`config.mk`:
```
export PLATFORM = asap7
export DESIGN_NAME = multicycle_control_fsm
export DESIGN_NICKNAME = d
export VERILOG_FILES = /design/src/rtl/ctrl_pkg.sv /design/src/rtl/alu_decoder.sv /design/src/rtl/multicycle_control_fsm.sv
export SDC_FILE = /design/constraint.sdc
export NUM_CORES = 1
export LEC_CHECK = 0
export ABC_AREA = 1
export BUFFER_PORTS_ARGS = -buffer_cell BUFx3_ASAP7_75t_R
export CAP_MARGIN = 15
export CORE_MARGIN = 1
export CORE_UTILIZATION = 50
export CORNER = WC
export DETAILED_ROUTE_END_ITERATION = 12
export PLACE_DENSITY = 0.8
export SLEW_MARGIN = 20
export SYNTH_ARGS = -nofsm -noshare
export SYNTH_HDL_FRONTEND = slang
export SYNTH_SLANG_ARGS = --single-unit
```
`constraint.sdc`:
```
# times in ps, capacitances in fF
create_clock -name clk -period 1170 [get_ports clk]
set_input_delay 117 -clock clk [delete_from_list [all_inputs] [get_ports clk]]
set_output_delay 117 -clock clk [all_outputs]
set_load 1 [all_outputs]
```
`src/rtl/ctrl_pkg.sv`:
```
// Shared types and encodings for the multicycle RV32I control sequencer.
// Holds the FSM state enum, the RV32I major opcodes the sequencer decodes,
// the ALU operation codes, the ALU operation classes understood by
// alu_decoder, and the datapath mux-select encodings.
package ctrl_pkg;

    typedef enum logic [4:0] {
        S_FETCH,
        S_FWAIT,
        S_DECODE,
        S_EXEC_R,
        S_EXEC_I,
        S_EXEC_LUI,
        S_EXEC_AUIPC,
        S_ALU_WB,
        S_MEM_ADDR,
        S_MEM_READ,
        S_MRWAIT,
        S_MEM_WB,
        S_MEM_WRITE,
        S_BRANCH,
        S_EXEC_JALR,
        S_JUMP,
        S_HALT
    } state_t;

    typedef enum logic [3:0] {
        ALU_ADD  = 4'd0,
        ALU_SUB  = 4'd1,
        ALU_SLL  = 4'd2,
        ALU_SLT  = 4'd3,
        ALU_SLTU = 4'd4,
        ALU_XOR  = 4'd5,
        ALU_SRL  = 4'd6,
        ALU_SRA  = 4'd7,
        ALU_OR   = 4'd8,
        ALU_AND  = 4'd9
    } alu_ctrl_t;

    // ADD/SUB force the operation; FUNCT derives it from funct3/funct7_5.
    typedef enum logic [1:0] {
        ALU_CLS_ADD   = 2'd0,
        ALU_CLS_SUB   = 2'd1,
        ALU_CLS_FUNCT = 2'd2
    } alu_class_t;

    typedef enum logic [1:0] {
        SRC_A_PC     = 2'd0,
        SRC_A_OLD_PC = 2'd1,
        SRC_A_RS1    = 2'd2,
        SRC_A_ZERO   = 2'd3
    } src_a_t;

    typedef enum logic [1:0] {
        SRC_B_RS2  = 2'd0,
        SRC_B_IMM  = 2'd1,
        SRC_B_FOUR = 2'd2
    } src_b_t;

    typedef enum logic [1:0] {
        RES_ALU_OUT    = 2'd0,
        RES_MEM_DATA   = 2'd1,
        RES_ALU_RESULT = 2'd2
    } result_src_t;

    localparam logic [6:0] OP_R      = 7'b0110011;
    localparam logic [6:0] OP_I      = 7'b0010011;
    localparam logic [6:0] OP_LOAD   = 7'b0000011;
    localparam logic [6:0] OP_STORE  = 7'b0100011;
    localparam logic [6:0] OP_BRANCH = 7'b1100011;
    localparam logic [6:0] OP_JAL    = 7'b1101111;
    localparam logic [6:0] OP_JALR   = 7'b1100111;
    localparam logic [6:0] OP_LUI    = 7'b0110111;
    localparam logic [6:0] OP_AUIPC  = 7'b0010111;
    localparam logic [6:0] OP_FENCE  = 7'b0001111;
    localparam logic [6:0] OP_SYSTEM = 7'b1110011;

endpackage

```
`src/rtl/alu_decoder.sv`:
```
// Combinational ALU operation decoder.
// Ports:
//   alu_class  in  2  ALU_CLS_ADD / ALU_CLS_SUB / ALU_CLS_FUNCT
//   funct3     in  3  instruction[14:12]
//   funct7_5   in  1  instruction[30], already masked by the caller for I-type
//   alu_ctrl   out 4  ALU operation code
module alu_decoder
    import ctrl_pkg::*;
(
    input  logic [1:0] alu_class,
    input  logic [2:0] funct3,
    input  logic       funct7_5,
    output logic [3:0] alu_ctrl
);

    always_comb begin
        alu_ctrl = ALU_ADD;
        case (alu_class)
            ALU_CLS_SUB: alu_ctrl = ALU_SUB;
            ALU_CLS_FUNCT: begin
                case (funct3)
                    3'b000:  alu_ctrl = funct7_5 ? ALU_SUB : ALU_ADD;
                    3'b001:  alu_ctrl = ALU_SLL;
                    3'b010:  alu_ctrl = ALU_SLT;
                    3'b011:  alu_ctrl = ALU_SLTU;
                    3'b100:  alu_ctrl = ALU_XOR;
                    3'b101:  alu_ctrl = funct7_5 ? ALU_SRA : ALU_SRL;
                    3'b110:  alu_ctrl = ALU_OR;
                    default: alu_ctrl = ALU_AND;
                endcase
            end
            default: alu_ctrl = ALU_ADD;
        endcase
    end

endmodule

```
`src/rtl/multicycle_control_fsm.sv`:
```
// Main sequencer of the multicycle RV32I core. Walks each instruction
// through fetch / decode / execute / memory / writeback and drives every
// enable and mux select of the shared datapath, counts retired instructions
// and halts on SYSTEM or unknown opcodes.
// Parameters: MEM_LATENCY (1..4) read latency in cycles, CNT_WIDTH instret width.
// Ports:
//   clk, reset (async, active high)
//   opcode/funct3/funct7_5 : IR fields;  branch_cond : comparator result
//   pc_write_en, old_pc_write_en, ir_write_en, register_write_en,
//   memory_write_en, mem_read_en : datapath enables
//   adr_src, pc_src, alu_src_a, alu_src_b, alu_ctrl, result_src : mux selects
//   illegal, halted : sticky halt flags;  instret : retired-instruction count
module multicycle_control_fsm
    import ctrl_pkg::*;
#(
    parameter int MEM_LATENCY = 1,
    parameter int CNT_WIDTH   = 32
) (
    input  logic                 clk,
    input  logic                 reset,
    input  logic [6:0]           opcode,
    input  logic [2:0]           funct3,
    input  logic                 funct7_5,
    input  logic                 branch_cond,
    output logic                 pc_write_en,
    output logic                 old_pc_write_en,
    output logic                 ir_write_en,
    output logic                 register_write_en,
    output logic                 memory_write_en,
    output logic                 mem_read_en,
    output logic                 adr_src,
    output logic                 pc_src,
    output logic [1:0]           alu_src_a,
    output logic [1:0]           alu_src_b,
    output logic [3:0]           alu_ctrl,
    output logic [1:0]           result_src,
    output logic                 illegal,
    output logic                 halted,
    output logic [CNT_WIDTH-1:0] instret
);

    // Wait-state down-counter: loaded with MEM_LATENCY-1, last cycle at zero.
    localparam int                WAIT_W    = 2;
    localparam logic [WAIT_W-1:0] WAIT_INIT = WAIT_W'(MEM_LATENCY - 1);

    state_t                state_q,   state_d;
    logic [WAIT_W-1:0]     wait_q,    wait_d;
    logic [CNT_WIDTH-1:0]  instret_q, instret_d;
    logic                  illegal_q, illegal_d;
    logic                  halted_q,  halted_d;

    alu_class_t            alu_class;
    logic                  funct7_eff;
    logic                  retire;

    alu_decoder u_alu_decoder (
        .alu_class (alu_class),
        .funct3    (funct3),
        .funct7_5  (funct7_eff),
        .alu_ctrl  (alu_ctrl)
    );

    always_comb begin
        // NOTE: every signal written here gets a default first, so no path
        // through the case statements can leave one unassigned and infer a latch.
        state_d           = state_q;
        wait_d            = wait_q;
        instret_d         = instret_q;
        illegal_d         = illegal_q;
        halted_d          = halted_q;
        retire            = 1'b0;
        alu_class         = ALU_CLS_ADD;
        funct7_eff        = 1'b0;
        pc_write_en       = 1'b0;
        old_pc_write_en   = 1'b0;
        ir_write_en       = 1'b0;
        register_write_en = 1'b0;
        memory_write_en   = 1'b0;
        mem_read_en       = 1'b0;
        adr_src           = 1'b0;
        pc_src            = 1'b0;
        alu_src_a         = SRC_A_PC;
        alu_src_b         = SRC_B_RS2;
        result_src        = RES_ALU_OUT;

        case (state_q)
            S_FETCH: begin
                mem_read_en = 1'b1;
                wait_d      = WAIT_INIT;
                state_d     = S_FWAIT;
            end
            S_FWAIT: begin
                if (wait_q == '0) begin
                    // Data is valid now: capture IR, remember this PC, advance PC by 4.
                    ir_write_en     = 1'b1;
                    old_pc_write_en = 1'b1;
                    pc_write_en     = 1'b1;
                    alu_src_b       = SRC_B_FOUR;
                    state_d         = S_DECODE;
                end else begin
                    wait_d = wait_q - WAIT_W'(1);
                end
            end
            S_DECODE: begin
                // Precompute old_pc + imm so branch/JAL targets sit in alu_out.
                alu_src_a = SRC_A_OLD_PC;
                alu_src_b = SRC_B_IMM;
                case (opcode)
                    OP_R:               state_d = S_EXEC_R;
                    OP_I:               state_d = S_EXEC_I;
                    OP_LOAD, OP_STORE:  state_d = S_MEM_ADDR;
                    OP_BRANCH:          state_d = S_BRANCH;
                    OP_JAL:             state_d = S_JUMP;
                    OP_JALR:            state_d = S_EXEC_JALR;
                    OP_LUI:             state_d = S_EXEC_LUI;
                    OP_AUIPC:           state_d = S_EXEC_AUIPC;
                    OP_FENCE: begin
                        retire  = 1'b1;
                        state_d = S_FETCH;
                    end
                    OP_SYSTEM: begin
                        halted_d = 1'b1;
                        state_d  = S_HALT;
                    end
                    default: begin
                        halted_d  = 1'b1;
                        illegal_d = 1'b1;
                        state_d   = S_HALT;
                    end
                endcase
            end
            S_EXEC_R: begin
                alu_src_a  = SRC_A_RS1;
                alu_src_b  = SRC_B_RS2;
                alu_class  = ALU_CLS_FUNCT;
                funct7_eff = funct7_5;
                state_d    = S_ALU_WB;
            end
            S_EXEC_I: begin
                alu_src_a  = SRC_A_RS1;
                alu_src_b  = SRC_B_IMM;
                alu_class  = ALU_CLS_FUNCT;
                // Bit 30 is part of the immediate except for SRAI/SRLI.
                funct7_eff = funct7_5 & (funct3 == 3'b101);
                state_d    = S_ALU_WB;
            end
            S_EXEC_LUI: begin
                alu_src_a = SRC_A_ZERO;
                alu_src_b = SRC_B_IMM;
                state_d   = S_ALU_WB;
            end
            S_EXEC_AUIPC: begin
                alu_src_a = SRC_A_OLD_PC;
                alu_src_b = SRC_B_IMM;
                state_d   = S_ALU_WB;
            end
            S_ALU_WB: begin
                register_write_en = 1'b1;
                result_src        = RES_ALU_OUT;
                retire            = 1'b1;
                state_d           = S_FETCH;
            end
            S_MEM_ADDR: begin
                alu_src_a = SRC_A_RS1;
                alu_src_b = SRC_B_IMM;
                state_d   = (opcode == OP_LOAD) ? S_MEM_READ : S_MEM_WRITE;
            end
            S_MEM_READ: begin
                mem_read_en = 1'b1;
                adr_src     = 1'b1;
                wait_d      = WAIT_INIT;
                state_d     = S_MRWAIT;
            end
            S_MRWAIT: begin
                if (wait_q == '0) begin
                    state_d = S_MEM_WB;
                end else begin
                    wait_d = wait_q - WAIT_W'(1);
                end
            end
            S_MEM_WB: begin
                register_write_en = 1'b1;
                result_src        = RES_MEM_DATA;
                retire            = 1'b1;
                state_d           = S_FETCH;
            end
            S_MEM_WRITE: begin
                memory_write_en = 1'b1;
                adr_src         = 1'b1;
                retire          = 1'b1;
                state_d         = S_FETCH;
            end
            S_BRANCH: begin
                alu_src_a   = SRC_A_RS1;
                alu_src_b   = SRC_B_RS2;
                alu_class   = ALU_CLS_SUB;
                pc_write_en = branch_cond;
                pc_src      = 1'b1;
                retire      = 1'b1;
                state_d     = S_FETCH;
            end
            S_EXEC_JALR: begin
                alu_src_a = SRC_A_RS1;
                alu_src_b = SRC_B_IMM;
                state_d   = S_JUMP;
            end
            S_JUMP: begin
                // Link value old_pc+4 goes to rd while the target in alu_out loads PC.
                alu_src_a         = SRC_A_OLD_PC;
                alu_src_b         = SRC_B_FOUR;
                register_write_en = 1'b1;
                result_src        = RES_ALU_RESULT;
                pc_write_en       = 1'b1;
                pc_src            = 1'b1;
                retire            = 1'b1;
                state_d           = S_FETCH;
            end
            S_HALT: state_d = S_HALT;
            default: begin
                halted_d = 1'b1;
                state_d  = S_HALT;
            end
        endcase

        if (retire) begin
            instret_d = instret_q + CNT_WIDTH'(1);
        end

        // Reset is asynchronous, so the enables must drop the moment it rises,
        // not at the next clock edge.
        if (reset) begin
            pc_write_en       = 1'b0;
            old_pc_write_en   = 1'b0;
            ir_write_en       = 1'b0;
            register_write_en = 1'b0;
            memory_write_en   = 1'b0;
            mem_read_en       = 1'b0;
        end
    end

    always_ff @(posedge clk or posedge reset) begin
        if (reset) begin
            state_q   <= S_FETCH;
            wait_q    <= '0;
            instret_q <= '0;
            illegal_q <= 1'b0;
            halted_q  <= 1'b0;
        end else begin
            // NOTE: non-blocking assignments so every flop samples the values
            // from before this edge, independent of statement order.
            state_q   <= state_d;
            wait_q    <= wait_d;
            instret_q <= instret_d;
            illegal_q <= illegal_d;
            halted_q  <= halted_d;
        end
    end

    assign instret = instret_q;
    assign illegal = illegal_q;
    assign halted  = halted_q;

endmodule

```
==> run summary, run 1 <==
====================================================================================
Outcome                                                                 finished, final reports clean
Detailed-placement wirelength estimate                                        687 µm
Average vias per placed instance                                                6.01
Global routing usage summed across all routing layers                          7.54%
Number of storage elements in the synthesis netlist                               41
Worst slew margin                                                              38.4%
Arrival @ worst endpoint                                                      536 ps
Worst setup startpoint                                                    state_q[2]
Most common cell in the netlist                                         INVx1_ASAP7_75t_R
Cell area after synthesis                                                   46.1 µm²
Min cycle time layout                                                         653 ps
Worst-Margin Slew                                                             197 ps
Antenna-violating nets left                                                        0
Clock-pin transition on the worst setup and hold timing paths                  53 ps
Mean area per synthesized cell                                             0.124 µm²
Clock root buffer                                                       BUFx2_ASAP7_75t_R
PortBufs                                                                          65
Pre-CTS setup slack                                                           586 ps
Cell at the slowest stage of the critical path                          DFFASRHQNx1_ASAP7_75t_R
Number of warnings issued by yosys                                                 1
CTS tree                                                                        done
Number of antenna repair diodes                                                    0
Final clock skew                                                             6.67 ps
Die Height                                                                   11.6 µm
Final Power                                                              0.0000434 W
Row Count                                                                         35
Endpoint type of the worst setup path                                    output port
Number of hold-repair buffers added at the cts stage                               0
P&R area growth vs syn                                                         20.3%
Maximum clock path buffer count                                                    2
Fillcell total                                                                   502
Number of slew-limit violations in the final report                                0
Synth top cells by count                                                INVx1_ASAP7_75t_R (66), NOR2x1_ASAP7_75t_R (48), DFFASRHQNx1_ASAP7_75t_R (41)
Async set or reset register ratio after synthesis                               100%
CTS Buf Count                                                                      5
First-pass GRT wire length                                                   1370 µm
Clock network power share                                                      36.9%
Internal portion of total power                                          0.0000294 W
Drc violations                                                                     0
Buffer count from post-CTS setup fixing                                            0
Critical R2R Launch                                                       state_q[2]
Post-route worst hold slack                                                  53.5 ps
Cells after synthesis                                                            372
Total number of vias                                                           3,285
Startpoint kind of the worst setup timing path                             flip-flop
Clock latency of the later-clocked register in the worst-skew pair             78 ps
Static leakage                                                                723 nW
Tcrit/Tclk final                                                               55.8%
Part of the power in combinational logic                                       13.9%
Count of buffering cells on the critical path with inverters included              4
Core area                                                                   90.3 µm²
Detail-routed net length per standard cell                                   1.48 µm
Post-cts repair resize count                                                       0
Largest net degree at the start of global routing                                 30
Die Width                                                                    11.6 µm
Multi-input logic area                                                      26.6 µm²
Net switching power                                                      0.0000133 W
Cell with the most instances on the worst path                          INVx1_ASAP7_75t_R
Total Nets Final                                                                 491
Most used flip-flop cell after synthesis                                DFFASRHQNx1_ASAP7_75t_R
Fraction of layout instances using a drive strength above 1                    30.2%
Initial cell density of the core                                               51.1%
Worst path required time                                                     1053 ps
Cell depth of the worst setup path                                                 8
Setup TNS                                                                       0 ps
Leading post-synthesis cells by cell area                               DFFASRHQNx1_ASAP7_75t_R (34%), NOR2x1_ASAP7_75t_R (9.1%), XOR2x2_ASAP7_75t_R (8.7%)
Synth cell types                                                                  30
Post-synthesis cell type with the largest combined area                 DFFASRHQNx1_ASAP7_75t_R
Critical path type                                                      flip-flop to output port
Switching fraction of total power                                              30.6%
Crit path max-delay family                                                flip-flops
Storage cell area                                                           15.5 µm²
Final core utilization                                                         61.5%
IR Drop Worst-Case VDD                                                      0.429 mV
Achievable Freq                                                             1.53 GHz
Delay of the slowest cell on the worst path                                   153 ps
Number of global-route vias before repair                                      3,098
Gpl congestion                                                                 0.533
Total congestion overflow                                                          0
Crit path setup slack, layout                                                 517 ps
Wirelength, routed                                                            812 µm
Post-synthesis sequential area ratio                                           33.7%
Area share of the leading cell type in the synthesized netlist                 33.7%
# Max-Cap Violations                                                               0
Number of clock sinks seen by CTS                                                 41
Count of H-tree levels built during CTS                                            2
Iteration-0 DRC count of the detailed router                                      39
CP Cell Sequence                                                        NAND2x2 -> INVx3 -> NAND2x1 -> INVx1 -> NOR2x1 -> INVx1 -> OA211x2 -> BUFx3
Path depth of the worst reg2reg path                                               7
Top Ports                                                                         66
Count of endpoints failing hold in the final timing report                         0
Maximum fanout count along the critical path                                       7
Die ar.                                                                      135 µm²
RSZ-0062 raised after global routing                                           false
Power share of the sequential group                                            49.2%
Power Density                                                             781 nW/µm²
Count of final setup violators                                                     0
First-pass DRT Iterations                                                          3
Hold WC Path Type                                                       primary input to async pin
====================================================================================
==> power by group through the flow <==
| stage | sequential, W | clock [W] | combinational, W |
|---|---|---|---|
| final | 0.0000213 | 0.0000160 | 0.00000602 |
| after global routing | 0.0000214 | 0.0000172 | 0.00000642 |
| after CTS | 0.0000213 | 0.0000163 | 0.00000602 |
| after detailed placement | 0.0000221 | 0 | 0.00000601 |
| after global placement | 0.0000221 | 0 | 0.00000595 |
| after floorplan | 0.0000220 | 0 | 0.00000414 |
==> sequential cells by signal (all words and copies together) (netlist names) <==
signal	flops
instret	32
state_q	5
wait_q	2
halted	1
illegal	1
==> kinds of logic (layout without fill, tap and decap cells) <==
logic type	count (synthesis)	count (layout)	synth area share, %
compound gates	52	52	12.3
other cells	1	41	0.0948
simple gates	175	175	36.6
xor+xnor	25	25	8.69
flops	41	41	33.7
buf+inv	78	143	8.63
==> stage by stage <==
step                cell area, µm²  std cells
detailed placement            54.9        540
global route                  55.5        547
CTS                           55.5        547
finish                        55.5        547
global placement              54.9        540
floorplan                     47.9        412
==> cell usage in the layout (no fill, tap or decap) <==
cell type and instances:
OA211x2_ASAP7_75t_R 1, BUFx8_ASAP7_75t_R 1, AO21x1_ASAP7_75t_R 15, NAND2x1_ASAP7_75t_R 40
AO32x1_ASAP7_75t_R 1, NOR2x2_ASAP7_75t_R 4, NAND3x1_ASAP7_75t_R 9, TIEHIx1_ASAP7_75t_R 41
INVx3_ASAP7_75t_R 3, NOR3x1_ASAP7_75t_R 4, AOI22x1_ASAP7_75t_R 2, AND3x4_ASAP7_75t_R 1
XOR2x2_ASAP7_75t_R 25, AND2x4_ASAP7_75t_R 1, BUFx3_ASAP7_75t_R 65, OR3x1_ASAP7_75t_R 4
AOI211x1_ASAP7_75t_R 1, AND4x1_ASAP7_75t_R 8, INVx1_ASAP7_75t_R 65, NOR2x1_ASAP7_75t_R 48
BUFx2_ASAP7_75t_R 7, AND3x1_ASAP7_75t_R 31, OA21x2_ASAP7_75t_R 9, AND2x2_ASAP7_75t_R 23
NAND2x2_ASAP7_75t_R 2, INVx2_ASAP7_75t_R 2, AO221x1_ASAP7_75t_R 2, DFFASRHQNx1_ASAP7_75t_R 41
AOI21x1_ASAP7_75t_R 11, OAI21x1_ASAP7_75t_R 10
==> area by class of cell <==
cell class | count | share of cell area (%)
multi-input cells | 252 | 47.9
repair buffers | 66 | 10.4
tie cells | 41 | 3.23
clock buffers | 7 | 1.10
flip-flops and latches | 41 | 28.0
inverters | 70 | 5.73
well taps | 70 | 3.68
==> final timing paths <==
path / to / slack (ps)
min in group clk: halted / 82
setup reg to reg: instret[6] / 582
hold reg to reg: halted / 82
setup / recovery: alu_ctrl[1] / 517
hold / removal: wait_q[0] / 54
max in group asynchronous: instret[20] / 946
==> metal layers <==
| metal | vias to the layer above | routed length, µm | global-route usage (%) | share of wire, % |
|---|---|---|---|---|
| M1 | 1331 | - | - | - |
| M2 | 1722 | 323 | 18.0 | 40 |
| M3 | 183 | 375 | 14.6 | 46 |
| M4 | 49 | 74 | 2.07 | 9.1 |
| M5 | 0 | 38 | 2.42 | 4.7 |
| M6 | 0 | 0 | 0 | 0 |
| M7 | - | 0 | 0 | 0 |
No activity file was read; power rests on OpenSTA's default activity.
==> inputs of run 2 (changes only) <==
Settings changed: PLACE_DENSITY 0.8 to 0.83.
Clock period 1170 ps to 585 ps, I/O delays scaled along.
==> run 2 against run 1 <==
Net effect: hold slack worse by 26 ps; critical path type is now flip-flop to flip-flop; via count is 1.0% higher; power is 100% higher; die area stayed put; routed wire length is 5.5% higher; largest power group unchanged.
==> run summary, run 2 (synthesis gave the netlist of run 1 again) <==
==================================================================================
PortBufs                                                                        65   unchanged
Final clock skew                                                           10.6 ps   was 6.67 ps
Count of final setup violators                                                   0   unchanged
Initial cell density of the core                                             51.1%   unchanged
Flip-flop count of the largest register, all copies and words added             32   unchanged
Power share of the sequential group                                          48.5%   was 49.2%
Worst slew margin                                                            47.4%   was 38.4%
Clock latency of the later-clocked register in the worst-skew pair           80 ps   was 78 ps
Clock network power share                                                    38.2%   was 36.9%
Total Nets Final                                                               498   was 491
Drc violations                                                                   0   unchanged
Detail-routed net length per standard cell                                 1.55 µm   was 1.48 µm
Die Height                                                                 11.6 µm   unchanged
Row Count                                                                       35   unchanged
Die ar.                                                                    135 µm²   unchanged
Arrival @ worst endpoint                                                    609 ps   was 536 ps
Hold WC Path Type                                                     primary input to async pin   unchanged
RSZ-0062 raised after global routing                                         false   unchanged
Total congestion overflow                                                        0   unchanged
Net switching power                                                    0.0000277 W   was 0.0000133 W
Number of antenna repair diodes                                                  0   unchanged
Leading cell type in the layout, fill and taps excluded               BUFx3_ASAP7_75t_R
Top Ports                                                                       66   unchanged
Clock-pin transition on the worst setup and hold timing paths                59 ps   was 53 ps
First-pass DRT Iterations                                                        3   unchanged
Internal portion of total power                                        0.0000592 W   was 0.0000294 W
Top routing layer in use                                                        M5   unchanged
Startpoint kind of the worst setup timing path                           flip-flop   unchanged
Clock root buffer                                                     BUFx2_ASAP7_75t_R   unchanged
CTS Buf Count                                                                    5   unchanged
Setup TNS                                                                     0 ps   unchanged
Total M4 wirelength after detailed routing                                   71 µm   was 74 µm
IR Drop Worst-Case VDD                                                    0.987 mV   was 0.429 mV
Detailed-placement wirelength estimate                                      734 µm   was 687 µm
Maximum clock path buffer count                                                  2   unchanged
Count of endpoints failing hold in the final timing report                       0   unchanged
Min cycle time layout                                                       558 ps
Switching fraction of total power                                            31.6%   was 30.6%
Power Density                                                          1560 nW/µm²   was 781 nW/µm²
Detailed-routed wire length on M3                                           435 µm   was 375 µm
Achievable Freq                                                           1.79 GHz
Register-to-Register Setup Slack                                             27 ps   was 582 ps
Worst path required time                                                    636 ps   was 1053 ps
Tcrit/Tclk final                                                             95.3%
Largest net degree at the start of global routing                               26   was 30
Number of slew-limit violations in the final report                              0   unchanged
Antenna-violating nets left                                                      0   unchanged
Count of H-tree levels built during CTS                                          2   unchanged
Path depth of the worst reg2reg path                                             9   was 7
Multi-input logic area                                                    26.6 µm²   unchanged
# Max-Cap Violations                                                             0   unchanged
Gpl congestion                                                               0.546   was 0.533
Global routing usage summed across all routing layers                        7.92%   was 7.54%
Number of clock sinks seen by CTS                                               41   unchanged
Maximum fanout count along the critical path                                    12   was 7
Die Width                                                                  11.6 µm   unchanged
Storage cell area                                                         15.5 µm²   unchanged
CTS tree                                                                      done   unchanged
Iteration-0 DRC count of the detailed router                                    39   unchanged
First-pass GRT wire length                                                 1440 µm   was 1370 µm
Number of global-route vias before repair                                    3,256   was 3,098
Fraction of layout instances using a drive strength above 1                  31.4%   was 30.2%
Worst-Margin Slew                                                           168 ps   was 197 ps
M2 WL                                                                       312 µm   was 323 µm
Static leakage                                                              736 nW   was 723 nW
Endpoint type of the worst setup path                                    flip-flop   was output port
Average vias per placed instance                                              5.99   was 6.01
Fillcell total                                                                 506   was 502
Wirelength, routed                                                          857 µm   was 812 µm
Total number of vias                                                         3,318   was 3,285
Part of the power in combinational logic                                     13.2%   was 13.9%
Critical path type                                                    flip-flop to flip-flop   was flip-flop to output port
P&R area growth vs syn                                                       21.5%   was 20.3%
Core area                                                                 90.3 µm²   unchanged
Outcome                                                               finished, final reports clean   unchanged
Post-route worst hold slack                                                27.3 ps   was 53.5 ps
Commonest cells after routing, fill and taps aside                    BUFx3_ASAP7_75t_R (66), INVx1_ASAP7_75t_R (64), NOR2x1_ASAP7_75t_R (48), DFFASRHQNx1_ASAP7_75t_R (41), TIEHIx1_ASAP7_75t_R (41)   was INVx1_ASAP7_75t_R (65), BUFx3_ASAP7_75t_R (65), NOR2x1_ASAP7_75t_R (48), DFFASRHQNx1_ASAP7_75t_R (41), TIEHIx1_ASAP7_75t_R (41)
==================================================================================
run 2: changes by cell type in the layout (fill, tap and decap cells not counted):
cell                delta
BUFx8_ASAP7_75t_R      -1
INVx1_ASAP7_75t_R      -1
BUFx2_ASAP7_75t_R      +5
BUFx10_ASAP7_75t_R     +1
INVx3_ASAP7_75t_R      +1
INVx2_ASAP7_75t_R      +1
BUFx3_ASAP7_75t_R      +1
run 2: power by group through the flow:
| stage | clock (W) | sequential [W] | combinational, W |
|---|---|---|---|
| final | 0.0000335 | 0.0000425 | 0.0000116 |
| after global routing | 0.0000361 | 0.0000426 | 0.0000123 |
| after CTS | 0.0000338 | 0.0000425 | 0.0000115 |
| after detailed placement | 0 | 0.0000440 | 0.0000114 |
| after global placement | 0 | 0.0000440 | 0.0000113 |
| after floorplan | 0 | 0.0000440 | 0.00000780 |
run 2: final timing paths:
path                                to        from
max                        instret[30]  state_q[3]
min                        instret[12]       reset
max reg2reg                instret[30]  state_q[3]
min reg2reg                     halted      halted
max in group asynchronous  instret[14]       reset
min in group clk            state_q[2]   opcode[5]
run 2: metal layers:
| metal | GRT usage, % | up-vias |
|---|---|---|
| M1 | - | 1345 |
| M2 | 17.5 | 1770 |
| M3 | 16.9 | 157 |
| M4 | 1.71 | 46 |
| M5 | 2.36 | 0 |
| M6 | 0 | 0 |
| M7 | 0 | - |
run 2: layout make-up:
type	instances	share of cell area, %
tie	41	3.20
timing repair buffer	73	11.2
sequential	41	27.7
inverter	70	5.69
multi-input combinational	252	47.4
clock inverter	1	0.130
tap	70	3.64
clock buffer	6	1.01
run 2: critical path, stage by stage, from the launching register on:
cell	delay, ps
DFFASRHQNx1_ASAP7_75t_R	127
BUFx2_ASAP7_75t_R	51
NOR2x2_ASAP7_75t_R	30
NAND3x1_ASAP7_75t_R	31
NAND3x1_ASAP7_75t_R	53
NOR2x2_ASAP7_75t_R	62
BUFx2_ASAP7_75t_R	71
NOR2x1_ASAP7_75t_R	33
NAND2x1_ASAP7_75t_R	19
XOR2x2_ASAP7_75t_R	50
run 2: per-stage QoR:
stage,cell area (µm²),std cells,total power (W),worst slack (ps),utilization (%)
floorplan,47.9,412,0.0000518,116,-
global placement,55.2,544,0.0000553,54.2,61.1
detailed placement,55.2,544,0.0000555,44.3,61.1
CTS,55.9,552,0.0000879,1.76,61.9
global route,56.1,554,0.0000910,3.36,62.1
finish,56.1,554,0.0000876,27.2,62.1
run 2: what timing repair did:
item / CTS / global route
setup endpoints to repair: 0 / 4
endpoints found under the hold margin: 7 / 0
setup buffers: 0 / 2
resized for setup: 0 / 2
hold buffers: 1 / 0
==> inputs of run 3 (changes only) <==
Settings changed: RECOVER_POWER set to 25.
==> run 3 against run 2 <==
Net effect: largest power group unchanged; largest cell class unchanged; clock-buffer cell count stayed put; setup slack worse by 1.4 ps; register-to-register slack hardly changed; combinational power hardly changed.
==> run summary, run 3 (synthesis gave the netlist of run 1 again) <==
====================================================================================
Delay of the slowest cell on the worst path                                   129 ps   was 127 ps
# Max-Cap Violations                                                               0   unchanged
Clock latency of the later-clocked register in the worst-skew pair             80 ps   about the same
Cell with the most instances on the worst path                          OA21x2_ASAP7_75t_R
Arrival @ worst endpoint                                                      501 ps   was 609 ps
Count of H-tree levels built during CTS                                            2   unchanged
Min cycle time layout                                                         559 ps   was 558 ps
Number of clock sinks seen by CTS                                                 41   unchanged
Total number of vias                                                           3,317   was 3,318
Path depth of the worst reg2reg path                                               9   unchanged
Endpoint type of the worst setup path                                    output port   was flip-flop
Number of slew-limit violations in the final report                                0   unchanged
Cell at the slowest stage of the critical path                          DFFASRHQNx1_ASAP7_75t_R   unchanged
Worst path required time                                                      527 ps   was 636 ps
Crit path setup slack, layout                                                25.8 ps   was 27.2 ps
Outcome                                                                 finished, final reports clean   unchanged
Count of final setup violators                                                     0   unchanged
Count of endpoints failing hold in the final timing report                         0   unchanged
CP Cell Sequence                                                        BUFx2 -> AND3x1 -> NAND2x1 -> OA21x2 -> INVx1 -> OA21x2 -> BUFx3   was BUFx2 -> NOR2x2 -> NAND3x1 -> NAND3x1 -> NOR2x2 -> BUFx2 -> NOR2x1 -> NAND2x1 -> XOR2x2
First-pass DRT Iterations                                                          3   unchanged
Detailed-placement wirelength estimate                                        734 µm   unchanged
Startpoint kind of the worst setup timing path                             flip-flop   unchanged
Global routing usage summed across all routing layers                          7.92%   unchanged
Worst hold path cell count                                                         5
Achievable Freq                                                             1.79 GHz   about the same
P&R area growth vs syn                                                         21.5%   about the same
Critical path type                                                      flip-flop to output port   was flip-flop to flip-flop
Flip-flop count of the largest register, all copies and words added               32   unchanged
Die Height                                                                   11.6 µm   unchanged
Detail-routed net length per standard cell                                   1.55 µm   unchanged
First-pass GRT wire length                                                   1440 µm   unchanged
Fillcell total                                                                   506   unchanged
Die Width                                                                    11.6 µm   unchanged
Drc violations                                                                     0   unchanged
PortBufs                                                                          65   unchanged
RSZ-0062 raised after global routing                                           false   unchanged
Top Ports                                                                         66   unchanged
Worst-Margin Slew                                                             233 ps   was 168 ps
Die ar.                                                                      135 µm²   unchanged
Power Density                                                            1560 nW/µm²   about the same
Gpl congestion                                                                 0.546   unchanged
Iteration-0 DRC count of the detailed router                                      39   unchanged
Count of buffering cells on the critical path with inverters included              3   was 2
Static leakage                                                                735 nW   was 736 nW
Initial cell density of the core                                               51.1%   unchanged
Average vias per placed instance                                                5.99   about the same
Total congestion overflow                                                          0   unchanged
Number of antenna repair diodes                                                    0   unchanged
Maximum clock path buffer count                                                    2   unchanged
Commonest cells after routing, fill and taps aside                      INVx1_ASAP7_75t_R (65), BUFx3_ASAP7_75t_R (65), NOR2x1_ASAP7_75t_R (48), DFFASRHQNx1_ASAP7_75t_R (41), TIEHIx1_ASAP7_75t_R (41)   was BUFx3_ASAP7_75t_R (66), INVx1_ASAP7_75t_R (64), NOR2x1_ASAP7_75t_R (48), DFFASRHQNx1_ASAP7_75t_R (41), TIEHIx1_ASAP7_75t_R (41)
Tcrit/Tclk final                                                               95.6%   was 95.3%
Maximum fanout count along the critical path                                       9   was 12
CTS Buf Count                                                                      5   unchanged
Fraction of layout instances using a drive strength above 1                    31.2%   was 31.4%
Core area                                                                   90.3 µm²   unchanged
Number of global-route vias before repair                                      3,256   unchanged
Row Count                                                                         35   unchanged
Largest net degree at the start of global routing                                 26   unchanged
CTS tree                                                                        done   unchanged
Clock root buffer                                                       BUFx2_ASAP7_75t_R   unchanged
Pre-CTS setup slack                                                          44.3 ps   unchanged
Hold WC Path Type                                                       primary input to flip-flop   was primary input to async pin
Total Nets Final                                                                 498   unchanged
Cell depth of the worst setup path                                                 7   was 9
Clock-pin transition on the worst setup and hold timing paths                  54 ps   was 59 ps
Crit path max-delay family                                                flip-flops   was simple AND/OR/NAND/NOR gates
Wirelength, routed                                                            857 µm   unchanged
Worst slew margin                                                              27.1%   was 47.4%
Antenna-violating nets left                                                        0   unchanged
IR Drop Worst-Case VDD                                                      0.987 mV   about the same
Setup TNS                                                                       0 ps   unchanged
Final clock skew                                                             10.6 ps   unchanged
====================================================================================
[run 3: per-stage QoR]
| step | power [W] | hold WS [ps] | utilization (%) | cell area [µm²] | std cells |
|---|---|---|---|---|---|
| detailed placement | 0.0000555 | 83.1 | 61.1 | 55.2 | 544 |
| global placement | 0.0000553 | 86.1 | 61.1 | 55.2 | 544 |
| global route | 0.0000910 | 62.1 | 62.1 | 56.0 | 554 |
| CTS | 0.0000879 | 25.7 | 61.9 | 55.9 | 552 |
| floorplan | 0.0000518 | 77.6 | - | 47.9 | 412 |
| finish | 0.0000876 | 64.5 | 62.1 | 56.0 | 554 |
[run 3: worst paths after layout]
check | from | to | slack [ps]
worst min register to register | halted | halted | 82
worst max register to register | state_q[3] | instret[30] | 27
min in group asynchronous | reset | instret[12] | 67
worst max-delay path | state_q[1] | pc_write_en | 26
max in group asynchronous | reset | instret[14] | 325
worst min-delay path | opcode[5] | state_q[2] | 65
[run 3: tightest hold or removal path: cells and delay by family]
kind                   cells  cell delay [ps]
buffers and inverters      1               23
and+or+nand+nor            3               64
AOI/OAI and AO/OA          1               29
[run 3: area by class of cell]
class | count | area, µm² | area share (%)
multi-input cells | 252 | 26.6 | 47.4
flip-flops and latches | 41 | 15.5 | 27.7
repair buffers | 73 | 6.27 | 11.2
inverters | 70 | 3.18 | 5.67
well taps | 70 | 2.04 | 3.64
tie cells | 41 | 1.79 | 3.20
clock buffers | 6 | 0.569 | 1.01
clock inverters | 1 | 0.0729 | 0.130
[run 3: metal layers]
metal,routed length [µm],vias to the layer above,global-route usage (%)
M7,0,-,0
M6,0,0,0
M2,311,1769,17.5
M3,435,157,16.9
M5,38,0,2.36
M4,71,46,1.71
M1,-,1345,-
[run 3: what timing repair did]
item / 4_1_cts / 5_1_grt
setup buffers: 0 / 2
endpoints found under the setup margin: 0 / 4
gates resized for setup: 0 / 2
hold buffers: 1 / 0
hold endpoints to repair: 7 / 0
[run 3: power breakdown]
group | switching [W] | leakage (nW) | internal, W
combinational | 0.00000675 | 635 | 0.00000414
clock | 0.0000204 | 10.0 | 0.0000131
sequential | 0.000000467 | 90.4 | 0.0000420
